`config.mk`:
```
export PLATFORM = ihp-sg13g2
export DESIGN_NAME = ps2_host_tx
export DESIGN_NICKNAME = d
export VERILOG_FILES = /design/src/rtl/ps2_host_tx.sv
export SDC_FILE = /design/constraint.sdc
export NUM_CORES = 1
export LEC_CHECK = 0
export BUFFER_PORTS_ARGS = -buffer_cell sg13g2_buf_2
export CAP_MARGIN = 20
export CELL_PAD_IN_SITES_DETAIL_PLACEMENT = 2
export CELL_PAD_IN_SITES_GLOBAL_PLACEMENT = 2
export CORE_UTILIZATION = 41
export CTS_BUF_LIST = sg13g2_buf_8
export CTS_CLUSTER_DIAMETER = 50
export DETAILED_ROUTE_END_ITERATION = 10
export PLACE_DENSITY = 0.85
export SYNTH_ARGS = -nofsm -noshare
export SYNTH_HDL_FRONTEND = slang
export SYNTH_SLANG_ARGS = --single-unit
```
`constraint.sdc`:
```
create_clock -name clk -period 1.7 [get_ports clk]
set_clock_uncertainty 0.2 [all_clocks]
set_input_delay 0.17 -clock clk [delete_from_list [all_inputs] [get_ports clk]]
set_output_delay 0.17 -clock clk [all_outputs]
set_load 0.005 [all_outputs]
```
`src/rtl/ps2_host_tx.sv`:
```
// PS/2 host-to-device transmitter: inhibit, request-to-send, clock out 8 data bits + odd parity + stop,
// check the device ack, with start and frame timeouts. Lines are open-drain (oe=1 pulls low).
module ps2_host_tx #(
    parameter int CLK_FREQ_HZ      = 50000000,
    parameter int INHIBIT_US       = 100,
    parameter int START_TIMEOUT_MS = 15,
    parameter int FRAME_TIMEOUT_MS = 2
) (
    input  logic       clk,
    input  logic       clrn,
    input  logic       ps2_clk_i,
    input  logic       ps2_data_i,
    output logic       ps2_clk_oe,
    output logic       ps2_data_oe,
    input  logic       tx_valid,
    input  logic [7:0] tx_data,
    output logic       tx_ready,
    output logic       busy,
    output logic       tx_done,
    output logic [1:0] tx_err
);
    localparam int NI   = CLK_FREQ_HZ / 1000000 * INHIBIT_US;
    localparam int NS   = CLK_FREQ_HZ / 1000 * START_TIMEOUT_MS;
    localparam int NF   = CLK_FREQ_HZ / 1000 * FRAME_TIMEOUT_MS;
    localparam int NMX1 = (NI > NS) ? NI : NS;
    localparam int NMAX = (NMX1 > NF) ? NMX1 : NF;
    localparam int TW   = $clog2(NMAX + 1);
    localparam logic [TW-1:0] NI_M1 = TW'(NI - 1);
    localparam logic [TW-1:0] NS_M1 = TW'(NS - 1);
    localparam logic [TW-1:0] NF_M1 = TW'(NF - 1);

    typedef enum logic [3:0] {
        IDLE, INHIBIT, START, REQ, SHIFT, ACK, WAIT_IDLE, ABORT, DONE
    } state_e;

    state_e          state_q, state_d;
    logic [TW-1:0]   tmr_q, tmr_d;
    logic [3:0]      n_q, n_d;
    logic [9:0]      sh_q, sh_d;
    logic            doe_q, doe_d;
    logic [1:0]      err_q, err_d;
    logic            c_s1_q, c_s2_q, c_prev_q;
    logic            d_s1_q, d_s2_q, d_prev_q;
    logic            fall, idle, in_frame;

    // Synchronizers reset high so a released bus does not look like an edge.
    always_ff @(posedge clk or negedge clrn) begin
        if (!clrn) begin
            c_s1_q <= 1'b1; c_s2_q <= 1'b1; c_prev_q <= 1'b1;
            d_s1_q <= 1'b1; d_s2_q <= 1'b1; d_prev_q <= 1'b1;
        end else begin
            c_s1_q <= ps2_clk_i;  c_s2_q <= c_s1_q; c_prev_q <= c_s2_q;
            d_s1_q <= ps2_data_i; d_s2_q <= d_s1_q; d_prev_q <= d_s2_q;
        end
    end

    assign fall     = c_prev_q & ~c_s2_q;
    assign idle     = c_s2_q & c_prev_q & d_s2_q & d_prev_q;
    assign in_frame = (state_q == SHIFT) || (state_q == ACK) || (state_q == WAIT_IDLE);

    always_ff @(posedge clk or negedge clrn) begin
        if (!clrn) begin
            state_q <= IDLE;
            tmr_q   <= '0;
            n_q     <= '0;
            sh_q    <= '0;
            doe_q   <= 1'b0;
            err_q   <= 2'b00;
        end else begin
            state_q <= state_d;
            tmr_q   <= tmr_d;
            n_q     <= n_d;
            sh_q    <= sh_d;
            doe_q   <= doe_d;
            err_q   <= err_d;
        end
    end

    always_comb begin
        state_d = state_q;
        tmr_d   = tmr_q;
        n_d     = n_q;
        sh_d    = sh_q;
        doe_d   = doe_q;
        err_d   = err_q;
        case (state_q)
            IDLE: begin
                tmr_d = '0;
                n_d   = '0;
                doe_d = 1'b0;
                if (tx_valid) begin
                    sh_d    = {1'b1, ~^tx_data, tx_data};
                    state_d = INHIBIT;
                end
            end
            INHIBIT: begin
                if (tmr_q == NI_M1) begin
                    tmr_d   = '0;
                    state_d = START;
                end else begin
                    tmr_d = tmr_q + 1'b1;
                end
            end
            START: begin
                tmr_d   = '0;
                state_d = REQ;
            end
            REQ: begin
                if (fall) begin
                    // First device fall puts D0 on the line; the frame timer counts this cycle.
                    doe_d   = ~sh_q[0];
                    sh_d    = {1'b0, sh_q[9:1]};
                    n_d     = 4'd1;
                    tmr_d   = TW'(1);
                    state_d = SHIFT;
                end else if (tmr_q == NS_M1) begin
                    err_d   = 2'b01;
                    state_d = ABORT;
                end else begin
                    tmr_d = tmr_q + 1'b1;
                end
            end
            SHIFT: begin
                tmr_d = tmr_q + 1'b1;
                if (fall) begin
                    doe_d = ~sh_q[0];
                    sh_d  = {1'b0, sh_q[9:1]};
                    n_d   = n_q + 4'd1;
                    if (n_q == 4'd9) state_d = ACK;
                end
            end
            ACK: begin
                tmr_d = tmr_q + 1'b1;
                if (fall) begin
                    if (!d_s2_q) begin
                        state_d = WAIT_IDLE;
                    end else begin
                        err_d   = 2'b11;
                        state_d = ABORT;
                    end
                end
            end
            WAIT_IDLE: begin
                tmr_d = tmr_q + 1'b1;
                if (idle) begin
                    err_d   = 2'b00;
                    state_d = DONE;
                end
            end
            ABORT:   state_d = IDLE;
            DONE:    state_d = IDLE;
            default: state_d = IDLE;
        endcase
        // Frame timeout outranks whatever the frame states decided this cycle.
        if (in_frame && (tmr_q == NF_M1)) begin
            err_d   = 2'b10;
            state_d = ABORT;
        end
    end

    assign ps2_clk_oe  = (state_q == INHIBIT) || (state_q == START);
    assign ps2_data_oe = (state_q == START) || (state_q == REQ) || ((state_q == SHIFT) && doe_q);
    assign tx_ready    = (state_q == IDLE);
    assign busy        = ~tx_ready;
    assign tx_done     = (state_q == DONE) || (state_q == ABORT);
    assign tx_err      = err_q;
endmodule

```
`ihp-sg13g2_excerpts/config.mk`:
```
# Excerpt of ihp-sg13g2/config.mk
# A value set with ?= is a default, which the design's own settings replace.
export DONT_USE_CELLS += \
sg13g2_lgcp_1 \
sg13g2_sighold \
sg13g2_slgcp_1 \
sg13g2_dfrbp_2
export IO_PLACER_V ?= Metal2
export IO_PLACER_H ?= Metal3
export MIN_ROUTING_LAYER    ?= Metal2
export MAX_ROUTING_LAYER    ?= Metal5
```
`ihp-sg13g2_excerpts/tech.lef`:
```
# Excerpt of ihp-sg13g2/lef/sg13g2_tech.lef
LAYER Metal2
  TYPE ROUTING ;
  DIRECTION VERTICAL ;
  PITCH 0.48 ;
  WIDTH 0.20 ;
END Metal2
LAYER Metal3
  TYPE ROUTING ;
  DIRECTION HORIZONTAL ;
  PITCH 0.42 ;
  WIDTH 0.20 ;
END Metal3
LAYER Metal4
  TYPE ROUTING ;
  DIRECTION VERTICAL ;
  PITCH 0.48 ;
  WIDTH 0.20 ;
END Metal4
LAYER Metal5
  TYPE ROUTING ;
  DIRECTION HORIZONTAL ;
  PITCH 0.42 ;
  WIDTH 0.20 ;
END Metal5
# Excerpt of ihp-sg13g2/lef/sg13g2_stdcell.lef
SITE CoreSite
  CLASS CORE ;
  SIZE 0.48 BY 3.78 ;
END CoreSite
```
`ihp-sg13g2_excerpts/setRC.tcl`:
```
# Excerpt of ihp-sg13g2/setRC.tcl
# kohm/um and pF/um, for estimates until the routed wires are extracted.
set_layer_rc -layer Metal2 -resistance 2.53519E-03 -capacitance 1.69121E-04
set_layer_rc -layer Metal3 -resistance 1.54329E-03 -capacitance 1.82832E-04
set_layer_rc -layer Metal4 -resistance 6.31424E-04 -capacitance 1.66454E-04
set_layer_rc -layer Metal5 -resistance 6.84051E-04 -capacitance 8.57431E-05
set_wire_rc -signal -resistance 2.07259E-03 -capacitance 1.73072E-04
set_wire_rc -clock -resistance 2.48603E-03 -capacitance 1.44812E-04
```
`ihp-sg13g2_excerpts/cells.lib`:
```
/* Parts of the Liberty data used for synthesis and timing (excerpt, values as in the source). It
   holds, for a selection of cell families, the type with the most total area after synthesis of run
   1. It also covers part of the worst setup path after layout of run 1. Some of that path's arcs
   have their delay table, with only the index points near the path's slews and loads. Of an arc's
   conditions, only those that set its delay on the path are kept. Everything else is left out. */
/* ihp-sg13g2/lib/sg13g2_stdcell_typ_1p20V_25C.lib */
library (sg13g2_stdcell_typ_1p20V_25C) {
  delay_model : table_lookup;
  capacitive_load_unit (1,pf);
  leakage_power_unit : "1pW";
  time_unit : "1ns";
  voltage_unit : "1V";
  nom_temperature : 25;
  nom_voltage : 1.2;
  operating_conditions (sg13g2_stdcell_typ_1p20V_25C) {
    process : 1;
    temperature : 25;
    voltage : 1.2;
  }
  lu_table_template (TIMING_DELAY_7x7ds1) {
    variable_1 : input_net_transition;
    variable_2 : total_output_net_capacitance;
  }
  cell (sg13g2_buf_2) {
    area : 9.072;
    pin (X) {
      direction : "output";
      function : "A";
      timing () {
        related_pin : "A";
        timing_sense : positive_unate;
        timing_type : combinational;
        cell_fall (TIMING_DELAY_7x7ds1) {
          index_1 ("0.0186, 0.0966, 0.174");
          index_2 ("0.001, 0.0468");
          values ( \
            "0.0610477, 0.122568", \
            "0.0973287, 0.160149", \
            "0.121182, 0.185907" \
          );
        }
      }
    }
    pin (A) {
      direction : "input";
      capacitance : 0.00261926;
    }
  }
  cell (sg13g2_dfrbpq_1) {
    area : 48.9888;
    cell_leakage_power : 510.516;
    pin (Q) {
      direction : "output";
      function : "IQ";
      timing () {
        related_pin : "CLK";
        timing_sense : non_unate;
        timing_type : rising_edge;
        cell_rise (TIMING_DELAY_7x7ds1) {
          index_1 ("0.0186, 0.0966");
          index_2 ("0.0234, 0.039");
          values ( \
            "0.221556, 0.264872", \
            "0.259702, 0.303134" \
          );
        }
      }
    }
    pin (CLK) {
      direction : "input";
      capacitance : 0.00276968;
    }
    pin (D) {
      direction : "input";
      capacitance : 0.00141962;
    }
    pin (RESET_B) {
      direction : "input";
      capacitance : 0.00508666;
    }
    ff (IQ,IQN) {
      clear : "RESET_B'";
      clocked_on : "CLK";
      next_state : "D";
    }
  }
  cell (sg13g2_nand2_1) {
    area : 7.2576;
    cell_leakage_power : 81.2456;
    pin (Y) {
      direction : "output";
      function : "!(A*B)";
    }
    pin (A) {
      direction : "input";
      capacitance : 0.00288593;
    }
    pin (B) {
      direction : "input";
      capacitance : 0.00297812;
    }
  }
  cell (sg13g2_nand4_1) {
    area : 10.8864;
    pin (Y) {
      direction : "output";
      function : "!(A*B*C*D)";
      timing () {
        related_pin : "B";
        timing_sense : negative_unate;
        timing_type : combinational;
        cell_fall (TIMING_DELAY_7x7ds1) {
          index_1 ("0.0966, 0.174");
          index_2 ("0.001, 0.0234, 0.039");
          values ( \
            "0.0971045, 0.281225, 0.404159", \
            "0.115536, 0.311595, 0.435433" \
          );
        }
      }
    }
    pin (A) {
      direction : "input";
      capacitance : 0.00287103;
    }
    pin (B) {
      direction : "input";
      capacitance : 0.00301034;
    }
    pin (C) {
      direction : "input";
      capacitance : 0.00302907;
    }
    pin (D) {
      direction : "input";
      capacitance : 0.00299934;
    }
  }
  cell (sg13g2_nor2_1) {
    area : 7.2576;
    cell_leakage_power : 82.9235;
    pin (Y) {
      direction : "output";
      function : "!(A+B)";
      timing () {
        related_pin : "B";
        timing_sense : negative_unate;
        timing_type : combinational;
        cell_fall (TIMING_DELAY_7x7ds1) {
          index_1 ("0.0186, 0.0966");
          index_2 ("0.001, 0.0234");
          values ( \
            "0.0219387, 0.0737406", \
            "0.0431965, 0.119781" \
          );
        }
      }
    }
    pin (A) {
      direction : "input";
      capacitance : 0.00304068;
    }
    pin (B) {
      direction : "input";
      capacitance : 0.00291906;
    }
  }
  cell (sg13g2_xnor2_1) {
    area : 14.5152;
    cell_leakage_power : 194.767;
    pin (Y) {
      direction : "output";
      function : "!(A^B)";
      timing () {
        related_pin : "B";
        timing_sense : positive_unate;
        timing_type : combinational;
        when : "A";
        cell_rise (TIMING_DELAY_7x7ds1) {
          index_1 ("0.174, 0.3294");
          index_2 ("0.001, 0.0234");
          values ( \
            "0.121679, 0.190904", \
            "0.151833, 0.223555" \
          );
        }
      }
    }
    pin (A) {
      direction : "input";
      capacitance : 0.00562179;
    }
    pin (B) {
      direction : "input";
      capacitance : 0.00508831;
    }
  }
}
```
# ---- Yosys cells after proc, flatten, opt, wreduce, memory -nomap -nowiden
# Index checks and enable logic that the tools add are counted.
dict set report word_totals {
  register_bits 47
  output_inout_bits 7
  wordCells 101
}
dict set report classes {
  addsub 2
  n_eq_ne 27
  muxes 30
  bitwise_logic 7
  n_reduce_logical 23
}
# cell n
set op_table {}
lappend op_table {{20-bit case mux with 4 select lines} 1}
lappend op_table {{20-bit two-way mux} 3}
lappend op_table {{4-bit two-way mux} 11}
lappend op_table {{4-bit case mux with 7 select lines} 1}
lappend op_table {{20-bit by 1-bit adder with 20-bit output (second input constant)} 1}
lappend op_table {{20-bit by 13-bit == test with 1-bit output (second input constant)} 1}
lappend op_table {{20-bit by 17-bit == test with 1-bit output (second input constant)} 1}
lappend op_table {{20-bit == test (second input constant)} 1}
lappend op_table {{10-bit two-way mux} 2}
lappend op_table {{10-bit case mux with 2 select lines} 1}
lappend op_table {{4-bit by 3-bit == test with 1-bit output (second input constant)} 4}
lappend op_table {{3-bit by 2-bit inequality test with 1-bit output (second input constant)} 5}
lappend op_table {{2-bit two-way mux} 6}
lappend op_table {{3-bit inequality test (second input constant)} 4}
lappend op_table {{4-bit case mux with 3 select lines} 1}
lappend op_table {{4-bit by 2-bit == test with 1-bit output (second input constant)} 2}
lappend op_table {{4-bit == test (second input constant)} 2}
lappend op_table {{4-bit nonzero test} 2}
lappend op_table {{8-bit XNOR reduction} 1}
lappend op_table {{7-bit AND reduction} 1}
lappend op_table {{1-bit logical OR} 6}
lappend op_table {{2-bit inequality test (second input constant)} 3}
lappend op_table {{2-bit case mux with 3 select lines} 1}
lappend op_table {{3-bit AND reduction} 2}
lappend op_table {{17 further kinds} 26}

# ---- Depth between registers and ports, before layout
# Gate-level depths: netlist of run 1.
dict set report logic_depth {
  ltp_word 6
  ltp_mapped 9
  depth_no_buf 6
}

# ---- Worst setup path before layout of run 1
# Ideal clock, no wire load.
dict set report synth_timing {
  path_kind {register to register}
  from {register tmr_q[0]}
  to {register tmr_q[19]}
  setup_time_ps 124
  arrival_time_ps 1176
  required_time_ps 1376
  slack_ps 200
  stages_incl_launch_ff 9
  synth_period_minus_slack_ps 1500
  cell_sequence {dfrbpq_1 and4_1 and4_1 buf_2 nand4_1 buf_2 nor4_1 xnor2_1 nor2_1}
}
dict set report synth_via {
  elab_chain_cells 4
  word_cells_on_any_way 9
  cone_classes {add/sub: 1; eq/ne: 3; mux: 4; reduce/logical: 1}
}
# item line
set synth_rtl {}
lappend synth_rtl {{start, declared} 37} ;# logic [TW-1:0] tmr_q, tmr_d;
lappend synth_rtl {{start signal, assigned} 71} ;# tmr_q <= tmr_d;
lappend synth_rtl {{20-bit by 1-bit adder with 20-bit output} -}
lappend synth_rtl {{20-bit two-way mux} 116} ;# end else if (tmr_q == NS_M1) begin
lappend synth_rtl {{20-bit two-way mux} 109} ;# if (fall) begin
lappend synth_rtl {{20-bit case mux with 4 select lines} 86} ;# case (state_q)
# Parallel ways exist; a longest one is shown, timed or not. The select of a mux whose other input is x is not followed.
# A chain may end at the register's enable or synchronous reset.

# ---- Final worst setup path of run 1
dict set report layout_timing {
  from {register tmr_q[6]}
  to {register tmr_q[19]}
}
# Same word-level chain as after synthesis.

# ---- The excerpt's cells in the synthesized netlist of run 1
# cell n total_area_um2
set synth_cell_usage {}
lappend synth_cell_usage {dfrbpq_1 47 2302.5}
lappend synth_cell_usage {xnor2_1 21 304.8}
lappend synth_cell_usage {nor2_1 34 246.8}
lappend synth_cell_usage {nand2_1 29 210.5}
lappend synth_cell_usage {nand4_1 8 87.1}
lappend synth_cell_usage {buf_2 6 54.4}
lappend synth_cell_usage {{types not in the excerpt (24)} 156 1529.4}
lappend synth_cell_usage {{all cells} 301 4735.4}

# ---- Slew, load and delay along the final worst setup path of run 1
# With extracted wires. A load is pins plus wire; the timer also models wire resistance, so a delay can differ from the table's value at that load.
dict set report layout_path_start {
  path_kind {register to register}
  launch_clock_arrival_ns 0.1749
}
# cell arc edges input_wire_delay_ns input_transition_ns output_load_pF cell_delay_ns
set layout_arcs {}
lappend layout_arcs {dfrbpq_1 {CLK to Q} {rise to rise} 0.0000 0.0296 0.0316 0.2494}
lappend layout_arcs {nand4_1 {B to Y} {rise to fall} 0.0002 0.1334 0.0071 0.1579}
lappend layout_arcs {nor3_1 {C to Y} {fall to rise} 0.0000 0.1210 0.0161 0.2267}
lappend layout_arcs {nand4_1 {D to Y} {rise to fall} 0.0002 0.2371 0.0061 0.1807}
lappend layout_arcs {buf_2 {A to X} {fall to fall} 0.0001 0.1135 0.0305 0.1430}
lappend layout_arcs {nor4_1 {D to Y} {fall to rise} 0.0004 0.0603 0.0059 0.1432}
lappend layout_arcs {xnor2_1 {B to Y} {rise to rise} 0.0000 0.1761 0.0034 0.1296}
lappend layout_arcs {nor2_1 {B to Y} {rise to fall} 0.0000 0.0836 0.0024 0.0443}
dict set report layout_path_end {
  arrival_time_ns 1.4507
  required_time_ns 1.5565
  slack_ns 0.1057
}

==> impl_metrics.py, run 1 <==
metrics = {
    "status": {
        "outcome": "complete, but fails checks",
        "violations": "negative hold slack",
    },
    "worst_setup_path": {
        "required_ns": 1.56,
        "critPathSlowestCell": "dfrbpq_1",
        "path_cells": "nand4_1 -> nor3_1 -> nand4_1 -> buf_2 -> nor4_1 -> xnor2_1 -> nor2_1",
        "criticalPathCategory": "reg -> reg",
        "crit_path_end_kind": "register",
        "reg2reg_to": "tmr_q[19]",
        "cp_slowest_stage_delay_ns": 0.25,
        "crit_fanout": 7,
        "critPathLaunchType": "register",
        "r2r_start": "tmr_q[6]",
        "crit_path_start": "tmr_q[6]",
        "path_common_cell": "nand4_1",
        "r2r_slack_ns": 0.11,
        "crit_arrival_ns": 1.45,
        "rr_worst_depth": 7,
    },
    "cts": {
        "numCtsBuffers": 9,
        "htreeDepth": 3,
        "insertion_delay_ns": 0.18,
        "clk_pin_slew_ns": 0.03,
        "clock_sink_count": 47,
        "root_buffer": "buf_8",
        "tritoncts": "built",
        "clk_path_buf_depth": 2,
    },
    "place": {
        "port_buffers": 19,
        "dp_slack_ns": 0.119,
        "dp_hpwl_mm": 7.49,
        "gp_congestion": 0.477,
    },
    "layout": {
        "regArea_um2": 2300,
        "final_cell_mix": "dfrbpq_1 (46), buf_1 (40), nor2_1 (34)",
        "multi_input_area_um2": 2220,
        "syn_to_final_growth_pct": 13.8,
        "layout_commonest_cell": "dfrbpq_1",
        "fin_nets": 378,
        "diodes": 0,
        "drive_gt1_share_pct": 9.89,
        "fillers": 751,
    },
    "power": {
        "power.leakage_nw": 386,
        "combinationalPowerShare_pct": 2.7,
        "powerDensity_nw_per_um2": 412,
        "clkPwrFrac_pct": 30.4,
        "p_switching_mw": 0.318,
        "sw_frac_of_total_pct": 14.3,
        "seqPwrFrac_pct": 66.9,
        "peakVddDrop_v": 0.00467,
        "p_int_mw": 1.90,
    },
    "drt": {
        "dr.pass1.iters": 4,
        "vias_per_cell": 6.20,
        "route.vias.total": 2256,
        "routed_wl_mm": 9.97,
        "avgRoutedWirePerCell_um": 27.4,
        "drtIter0Drc": 110,
        "drc": 0,
        "ant_nets": 0,
    },
    "floorplanning": {
        "placementRows": 28,
        "ios": 20,
        "die_h_um": 142,
        "initial_core_util_pct": 41.8,
        "die_w_um": 142,
        "n_tap_cell": 0,
        "coreArea_um2": 11300,
        "fp.dieArea_um2": 20300,
    },
    "logic_synthesis": {
        "synth-compound-area-share_pct": 10.3,
        "synth.top_cell.area_share_pct": 48.6,
        "synth_top_cell_by_area": "dfrbpq_1",
        "yosys.area_share.simple_pct": 27.4,
        "synth_xor_area_share_pct": 8.28,
        "ys_seq_area_share_pct": 48.6,
        "syn_area_um2": 4740,
        "synth_cells": 301,
        "synth_nets": 314,
        "ys_ff_latch": 47,
        "synth_warnings": 1,
        "synth_area_leaders": "dfrbpq_1 (49%), xnor2_1 (6.4%), nor2_1 (5.2%), nand2_1 (4.4%), a21oi_1 (4.0%)",
        "synth_cell_types": 30,
        "syn_area_per_cell_um2": 15.7,
        "synth_mux_area_share_pct": 0.766,
        "synth_comb_area_leader": "simple AND/OR/NAND/NOR gates",
        "synthFlopType": "dfrbpq_1",
    },
    "timing": {
        "tns_ns": 0,
        "tightestPinTransition_ns": 0.300,
        "hold_viol_final": 1,
        "setup_ws_ns": 0.106,
        "fin_crit_ns": 1.59,
        "final-setup-viol-count": 0,
        "slew_headroom_pct": 88.1,
        "hold_ws_ns": -0.00180,
        "maxSlewViolCount": 0,
        "drv_fanout": 0,
        "max_freq_mhz": 627,
        "post-route-period-util_pct": 93.8,
    },
    "global_routing": {
        "grt_pass1_vias": 2443,
        "antenna_found_initial": 0,
        "grt_use_total_pct": 7.18,
        "grt_max_degree": 9,
        "overflow": 0,
        "grt_pass1_wl_mm": 16.1,
    },
    "worst_hold_path": {
        "holdPathEnd": "c_s2_q",
        "min_delay_path_depth": 0,
        "min_from": "c_s1_q",
        "hp-class": "reg -> reg",
    },
    "job": {
        "cap_violations": 0,
    },
}
==> registers in the layout (all words and copies together), names as in the netlist, 2 cells and up <==
signal / cells
n_q: 4
sh_q: 10
tx_err: 2
tmr_q: 20
state_q: 4
==> cells in the mapped netlist (3+ instances only) <==
cell / count
a21oi_1: 21
nand2_1: 29
and2_1: 14
nand3_1: 20
o21ai_1: 16
or4_1: 3
buf_2: 6
buf_1: 4
a22oi_1: 4
and4_1: 4
nand4_1: 8
nor2_1: 34
inv_1: 19
a221oi_1: 4
nand2b_1: 6
nor2b_1: 5
a21o_1: 3
nor3_1: 13
xor2_1: 6
xnor2_1: 21
dfrbpq_1: 47
==> cells by family (layout without fill, tap and decap cells) <==
| kind of cell | Yosys count | count (layout) |
|---|---|---|
| mux | 2 | 2 |
| compound gates | 49 | 49 |
| xor+xnor | 27 | 27 |
| buf+inv | 31 | 94 |
| flops | 47 | 47 |
| simple gates | 145 | 145 |
==> layout make-up <==
| class | count | area share [%] |
|---|---|---|
| clock buffer | 9 | 3.94 |
| multi-input combinational | 223 | 41.2 |
| inverter | 19 | 1.92 |
| sequential | 47 | 42.7 |
| clock inverter | 1 | 0.101 |
| timing repair buffer | 65 | 10.1 |
==> layer usage <==
| layer | vias up | track usage [%] | wire, um |
|---|---|---|---|
| Metal5 | - | 0 | 0 |
| Metal4 | 0 | 0 | 69 |
| Metal3 | 16 | 9.99 | 3910 |
| Metal2 | 1048 | 19.9 | 5990 |
| Metal1 | 1192 | - | - |
==> critical path: cells and delay by family, from the launching register on <==
kind                      cells  cell delay [ns]
xor gates and xnor gates      1             0.13
buffers and inverters         1             0.14
DFF                           1             0.25
and+or+nand+nor               5             0.75
==> metrics by stage <==
step	hold slack [ns]	cells	util (%)	power, mW	instance area, um^2
after global placement	-0.0161	345	44.7	1.55	5070
final	-0.00180	364	47.6	2.22	5390
after detailed placement	-0.0147	345	44.7	1.55	5070
after global routing	0.00796	364	47.6	2.28	5390
after floorplan	-0.0164	301	-	1.52	4740
after CTS	0.00637	359	47.2	2.23	5350
==> how the worst max path moves through the flow <==
stage / to / slack, ns
finish: tmr_q[19] / 0.11
global route: tmr_q[0] / -0.002
CTS: tmr_q[19] / 0.05
detailed placement: tmr_q[19] / 0.12
global placement: tmr_q[19] / 0.16
floorplan: tmr_q[19] / 0.20
==> power by group through the flow <==
stage	combinational, mW	clock, mW	sequential, mW
CTS	0.0599	0.683	1.48
floorplan	0.0186	0	1.50
detailed placement	0.0541	0	1.50
finish	0.0591	0.675	1.49
global route	0.0658	0.727	1.48
global placement	0.0527	0	1.50
==> what timing repair did <==
action	in CTS	in global routing
endpoints found under the hold margin	5	0
setup buffers	0	5
endpoints found under the setup margin	0	6
hold buffers	4	0
gates resized for setup	0	3
No activity file was read; power rests on OpenSTA's default activity.
==> inputs of run 2 (changes only) <==
--- a/config.mk
+++ b/config.mk
@@ -5,15 +5,16 @@
 export SDC_FILE = /design/constraint.sdc
 export NUM_CORES = 1
 export LEC_CHECK = 0
+export ABC_AREA = 1
 export BUFFER_PORTS_ARGS = -buffer_cell sg13g2_buf_2
 export CAP_MARGIN = 20
 export CELL_PAD_IN_SITES_DETAIL_PLACEMENT = 2
 export CELL_PAD_IN_SITES_GLOBAL_PLACEMENT = 2
-export CORE_UTILIZATION = 41
+export CORE_UTILIZATION = 39
 export CTS_BUF_LIST = sg13g2_buf_8
 export CTS_CLUSTER_DIAMETER = 50
 export DETAILED_ROUTE_END_ITERATION = 10
-export PLACE_DENSITY = 0.85
+export PLACE_DENSITY = 0.84
 export SYNTH_ARGS = -nofsm -noshare
 export SYNTH_HDL_FRONTEND = slang
 export SYNTH_SLANG_ARGS = --single-unit
==> run 2 against run 1 <==
Net effect: the flow finishes with violations (negative setup slack); critical path type unchanged; wire length up 5.7%; utilization down 0.73 points; first-iteration DRC count down 18%; sequential share of layout area up 0.15 points; critical path depth up 1; final cell count up 8.2%.
==> impl_metrics.py, run 2 <==
metrics = {
    "floorplanning": {
        "die_h_um": 144,
        "die_w_um": 144,
        "placementRows": 28,
        "initial_core_util_pct": 40.2,
        "n_tap_cell": 0,
        "fp.dieArea_um2": 20700,
        "coreArea_um2": 11500,
        "ios": 20,
    },
    "layout": {
        "largest_reg_flops": 20,
        "fin_area_um2": 5380,
        "fin_util_pct": 46.9,
        "final_cell_mix": "inv_1 (55), dfrbpq_1 (44), nand2_1 (41)",
        "syn_to_final_growth_pct": 16.6,
        "layout_commonest_cell": "inv_1",
        "diodes": 0,
        "fin_nets": 408,
        "top_regs": "tmr_q (20), sh_q (10)",
        "regMostFlops": "tmr_q",
        "fin_cells": 394,
        "drive_gt1_share_pct": 15.7,
    },
    "worst_setup_path": {
        "crit_arrival_ns": 1.56,
        "crit_path_end_kind": "register",
        "criticalPathCategory": "reg -> reg",
        "critPathSlowestCell": "nand4_1",
        "cp_slowest_stage_delay_ns": 0.25,
        "rr_worst_depth": 8,
        "path_cells": "nand4_1 -> nor3_1 -> nand3_1 -> nand3_1 -> nand3_1 -> nor2b_2 -> buf_1 -> o21ai_1",
        "path_common_cell": "nand3_1",
        "required_ns": 1.56,
        "critPathLaunchType": "register",
        "r2r_slack_ns": -0.003,
        "crit_fanout": 6,
    },
    "place": {
        "gp_congestion": 0.453,
        "dpl-instance-area_um2": 4940,
        "dp_hpwl_mm": 8.01,
        "dpl.cell_count": 367,
        "port_buffers": 19,
    },
    "cts": {
        "insertion_delay_ns": 0.17,
        "clk_path_buf_depth": 2,
        "root_buffer": "buf_8",
        "tritoncts": "built",
        "clock_sink_count": 47,
        "numCtsBuffers": 9,
        "htreeDepth": 3,
        "clk_pin_slew_ns": 0.03,
    },
    "timing": {
        "final-setup-viol-count": 1,
        "drv_fanout": 0,
        "tightestPinTransition_ns": 0.291,
        "fin_crit_ns": 1.70,
        "max_freq_mhz": 587,
        "maxSlewViolCount": 0,
        "setup_ws_ns": -0.00255,
        "hold_viol_final": 0,
        "hold_ws_ns": 0.0271,
        "post-route-period-util_pct": 100,
        "slew_headroom_pct": 88.4,
    },
    "power": {
        "powerDensity_nw_per_um2": 729,
        "total_power_mw": 3.92,
        "power.leakage_nw": 391,
        "peakVddDrop_v": 0.00525,
    },
    "global_routing": {
        "overflow": 0,
        "antenna_found_initial": 0,
        "grt_pass1_vias": 2547,
        "grt_pass1_wl_mm": 16.4,
        "grt_use_total_pct": 7.19,
        "grt_max_degree": 9,
    },
    "status": {
        "outcome": "complete, but fails checks",
        "violations": "negative setup slack",
    },
    "logic_synthesis": {
        "synth_cell_types": 27,
        "ys_top_cells_by_count": "inv_1 (55), dfrbpq_1 (47), nand2_1 (47)",
        "syn_area_per_cell_um2": 14.1,
        "synth_warnings": 1,
        "ys_seq_area_share_pct": 49.9,
        "ys_ff_latch": 47,
        "yosysMostFrequentCell": "inv_1",
        "synthFlopType": "dfrbpq_1",
        "syn_area_um2": 4610,
        "synth_area_leaders": "dfrbpq_1 (50%), nand2_1 (7.4%), inv_1 (6.5%), nor2_1 (6.5%), a21oi_1 (5.5%)",
        "synth_top_cell_by_area": "dfrbpq_1",
        "synth.top_cell.area_share_pct": 49.9,
        "synth_cells": 328,
        "synth_nets": 341,
    },
    "drt": {
        "drtIter0Drc": 90,
        "route.vias.total": 2331,
        "routed_wl_mm": 10.5,
        "vias_per_cell": 5.92,
        "ant_nets": 0,
        "dr.pass1.iters": 4,
        "avgRoutedWirePerCell_um": 26.8,
        "drc": 0,
    },
    "job": {
        "cap_violations": 0,
    },
    "worst_hold_path": {
        "hp-class": "in -> async",
    },
}
## run 2: layer usage
layer	wire length [um]	global-route usage, %
Metal5	0	0
Metal4	113	0.226
Metal3	4130	10.0
Metal2	6310	19.6
## run 2: cells by family after synthesis
| group | synth area share, % |
|---|---|
| compound gates | 10.5 |
| buf+inv | 7.28 |
| simple gates | 30.1 |
| xor+xnor | 2.20 |
| flops | 49.9 |
## run 2: where the power goes
group	switching (mW)	internal [mW]
logic	0.827	0.475
registers	0.105	1.84
clock network	0.280	0.391
total	1.21	2.71
## run 2: what timing repair did
item	in CTS	in global routing
endpoints found under the setup margin	5	35
hold buffers	4	0
resized for setup	0	18
pin swaps	2	5
hold endpoints to repair	4	0
setup buffers	3	10
## run 2: worst paths after layout
kind,start,end
setup / recovery,tmr_q[7],state_q[2]
max in group asynchronous,clrn,state_q[1]
hold reg to reg,c_s2_q,c_prev_q
hold / removal,clrn,tmr_q[16]
setup reg to reg,tmr_q[7],state_q[2]
min in group clk,c_s2_q,c_prev_q
## run 2: worst max-delay path, delay by kind of cell (launching register included)
family	cells	cell delay [ns]
and+or+nand+nor	6	1.00
AOI/OAI and AO/OA	1	0.05
DFF	1	0.23
buffers and inverters	1	0.11
## run 2: layout make-up
class,instances,area (um^2)
inverters,56,308
multi-input cells,222,2020
flip-flops and latches,47,2310
clock inverters,1,5.44
clock buffers,9,212
repair buffers,59,524
fillers,794,6100
## run 2: stage by stage
step           setup slack, ns   TNS, ns
3_3_place_gp            0.0785         0
4_1_cts                0.00291         0
3_5_place_dp           -0.0242   -0.0631
2_1_floorplan            0.249         0
5_1_grt                -0.0736    -0.395
6_report              -0.00255  -0.00255
==> inputs of run 3 (changes only) <==
--- a/config.mk
+++ b/config.mk
@@ -14,7 +14,7 @@
 export CTS_BUF_LIST = sg13g2_buf_8
 export CTS_CLUSTER_DIAMETER = 50
 export DETAILED_ROUTE_END_ITERATION = 10
-export PLACE_DENSITY = 0.84
+export PLACE_DENSITY_LB_ADDON = 0.1
 export SYNTH_ARGS = -nofsm -noshare
 export SYNTH_HDL_FRONTEND = slang
 export SYNTH_SLANG_ARGS = --single-unit
==> run 3 against run 2 <==
Net effect: the run ends with negative hold slack unresolved; setup slack improved by 0.065 ns; final cell count rose by 0.51%; wire length is 5.0% lower; via count shrank 1.3%; non-clock buffer count increased by 2; maximum frequency is 4.0% higher; sequential power about the same; critical path type unchanged; largest cell class unchanged.
==> impl_metrics.py, run 3 (synthesized netlist as in run 2, its figures left out) <==
metrics = {
    "cts": {
        "root_buffer": "buf_8",
        "numCtsBuffers": 9,
        "clk_path_buf_depth": 2,
        "insertion_delay_ns": 0.17,
        "tritoncts": "built",
        "htreeDepth": 3,
        "clk_pin_slew_ns": 0.03,
        "clock_sink_count": 47,
    },
    "place": {
        "port_buffers": 19,
        "dpl.cell_count": 366,
        "gp_congestion": 0.482,
        "dpl-instance-area_um2": 4920,
        "dp_slack_ns": -0.0840,
        "dp_hpwl_mm": 7.70,
    },
    "layout": {
        "fin_area_um2": 5400,
        "fin_util_pct": 47.0,
        "final_cell_mix": "inv_1 (54), nand2_1 (41), dfrbpq_1 (39)",
        "top_regs": "tmr_q (20), sh_q (10)",
        "multi_input_area_um2": 2040,
        "diodes": 0,
        "largest_reg_flops": 20,
        "drive_gt1_share_pct": 17.4,
        "regArea_um2": 2320,
        "layout_commonest_cell": "inv_1",
        "fillers": 775,
        "fin_nets": 410,
        "syn_to_final_growth_pct": 17.0,
        "fin_cells": 396,
        "regMostFlops": "tmr_q",
    },
    "floorplanning": {
        "coreArea_um2": 11500,
        "ios": 20,
        "placementRows": 28,
        "fp.dieArea_um2": 20700,
        "die_w_um": 144,
        "initial_core_util_pct": 40.2,
        "n_tap_cell": 0,
        "die_h_um": 144,
    },
    "worst_setup_path": {
        "path_cells": "nand2_2 -> inv_1 -> nand2_1 -> nor2_2 -> nand3_1 -> inv_1 -> nor2_2 -> nand2_2 -> nor2b_1 -> nand2_1 -> inv_1 -> nand2b_1 -> nand2_1 -> nor2b_1",
        "r2r_slack_ns": 0.06,
        "required_ns": 1.55,
        "r2r_start": "state_q[1]",
        "critPathSlowestCell": "dfrbpq_1",
        "critPathLaunchType": "register",
        "reg2reg_to": "tmr_q[11]",
        "crit_path_end_kind": "register",
        "rr_worst_depth": 14,
        "cp_slowest_stage_delay_ns": 0.23,
        "crit_path_start": "state_q[1]",
        "crit_arrival_ns": 1.49,
        "crit_fanout": 6,
        "criticalPathCategory": "reg -> reg",
        "critPathCapture": "tmr_q[11]",
    },
    "power": {
        "peakVddDrop_v": 0.00928,
        "power.leakage_nw": 394,
        "powerDensity_nw_per_um2": 721,
        "total_power_mw": 3.89,
    },
    "job": {
        "cap_violations": 0,
    },
    "timing": {
        "fin_crit_ns": 1.64,
        "rsz0062_at_grt": "true",
        "hold_viol_final": 1,
        "setup_ws_ns": 0.0627,
        "final-setup-viol-count": 0,
        "max_freq_mhz": 611,
        "hold_ws_ns": -0.00209,
        "tightestPinTransition_ns": 0.236,
        "slew_headroom_pct": 90.6,
        "post-route-period-util_pct": 96.3,
        "drv_fanout": 0,
        "maxSlewViolCount": 0,
    },
    "drt": {
        "avgRoutedWirePerCell_um": 25.3,
        "dr.pass1.iters": 4,
        "drtIter0Drc": 80,
        "route.vias.total": 2300,
        "vias_per_cell": 5.81,
        "drc": 0,
        "ant_nets": 0,
        "routed_wl_mm": 10.0,
    },
    "global_routing": {
        "overflow": 0,
        "grt_use_total_pct": 7.02,
        "grt_max_degree": 9,
        "antenna_found_initial": 0,
        "grt_pass1_vias": 2543,
        "grt_pass1_wl_mm": 16.1,
    },
    "worst_hold_path": {
        "hp-class": "reg -> reg",
    },
    "status": {
        "violations": "negative hold slack",
        "outcome": "complete, but fails checks",
    },
}
[run 3: area by class of cell]
cell class / instances / area share [%]
sequential: 47 / 42.9
multi-input combinational: 222 / 37.7
timing repair buffer: 61 / 9.55
inverter: 56 / 5.75
clock buffer: 9 / 3.93
clock inverter: 1 / 0.101
[run 3: routing by layer]
| metal | part of all wire, % | global-route usage [%] | routed length, um |
|---|---|---|---|
| Metal3 | 43 | 11.0 | 4320 |
| Metal2 | 55 | 17.8 | 5550 |
| Metal4 | 1.4 | 0 | 143 |
| Metal5 | 0 | 0 | 0 |
[run 3: worst min-delay path by stage]
stage	cells past startpoint	endpoint	startpoint
5_1_grt	0	d_s2_q	d_s1_q
6_report	0	d_s2_q	d_s1_q
4_1_cts	0	d_s2_q	d_s1_q
3_3_place_gp	0	d_s2_q	d_s1_q
3_5_place_dp	0	c_s2_q	c_s1_q
2_1_floorplan	0	c_s2_q	c_s1_q
[run 3: critical path, delay by kind of cell (launching register included)]
kind / cells / cell delay (ns)
buffers and inverters: 3 / 0.19
and+or+nand+nor: 11 / 0.90
DFF: 1 / 0.23
[run 3: repair_timing]
item                                    4_1_cts  5_1_grt
hold buffers                                  3        0
gates resized for setup                       1       25
setup buffers                                 4       13
hold endpoints to repair                      3        0
pin swaps                                     1       12
endpoints found under the setup margin        7       34
[run 3: where the power goes]
part,switching [mW],internal (mW)
clock network,0.274,0.391
logic,0.798,0.479
registers,0.103,1.85
[run 3: through the flow]
stage          TNS, ns  hold WS [ns]
2_1_floorplan        0       -0.0164
3_3_place_gp         0       -0.0143
3_5_place_dp    -0.259       -0.0132
4_1_cts              0      0.000303
5_1_grt         -0.388       0.00449
6_report             0      -0.00209
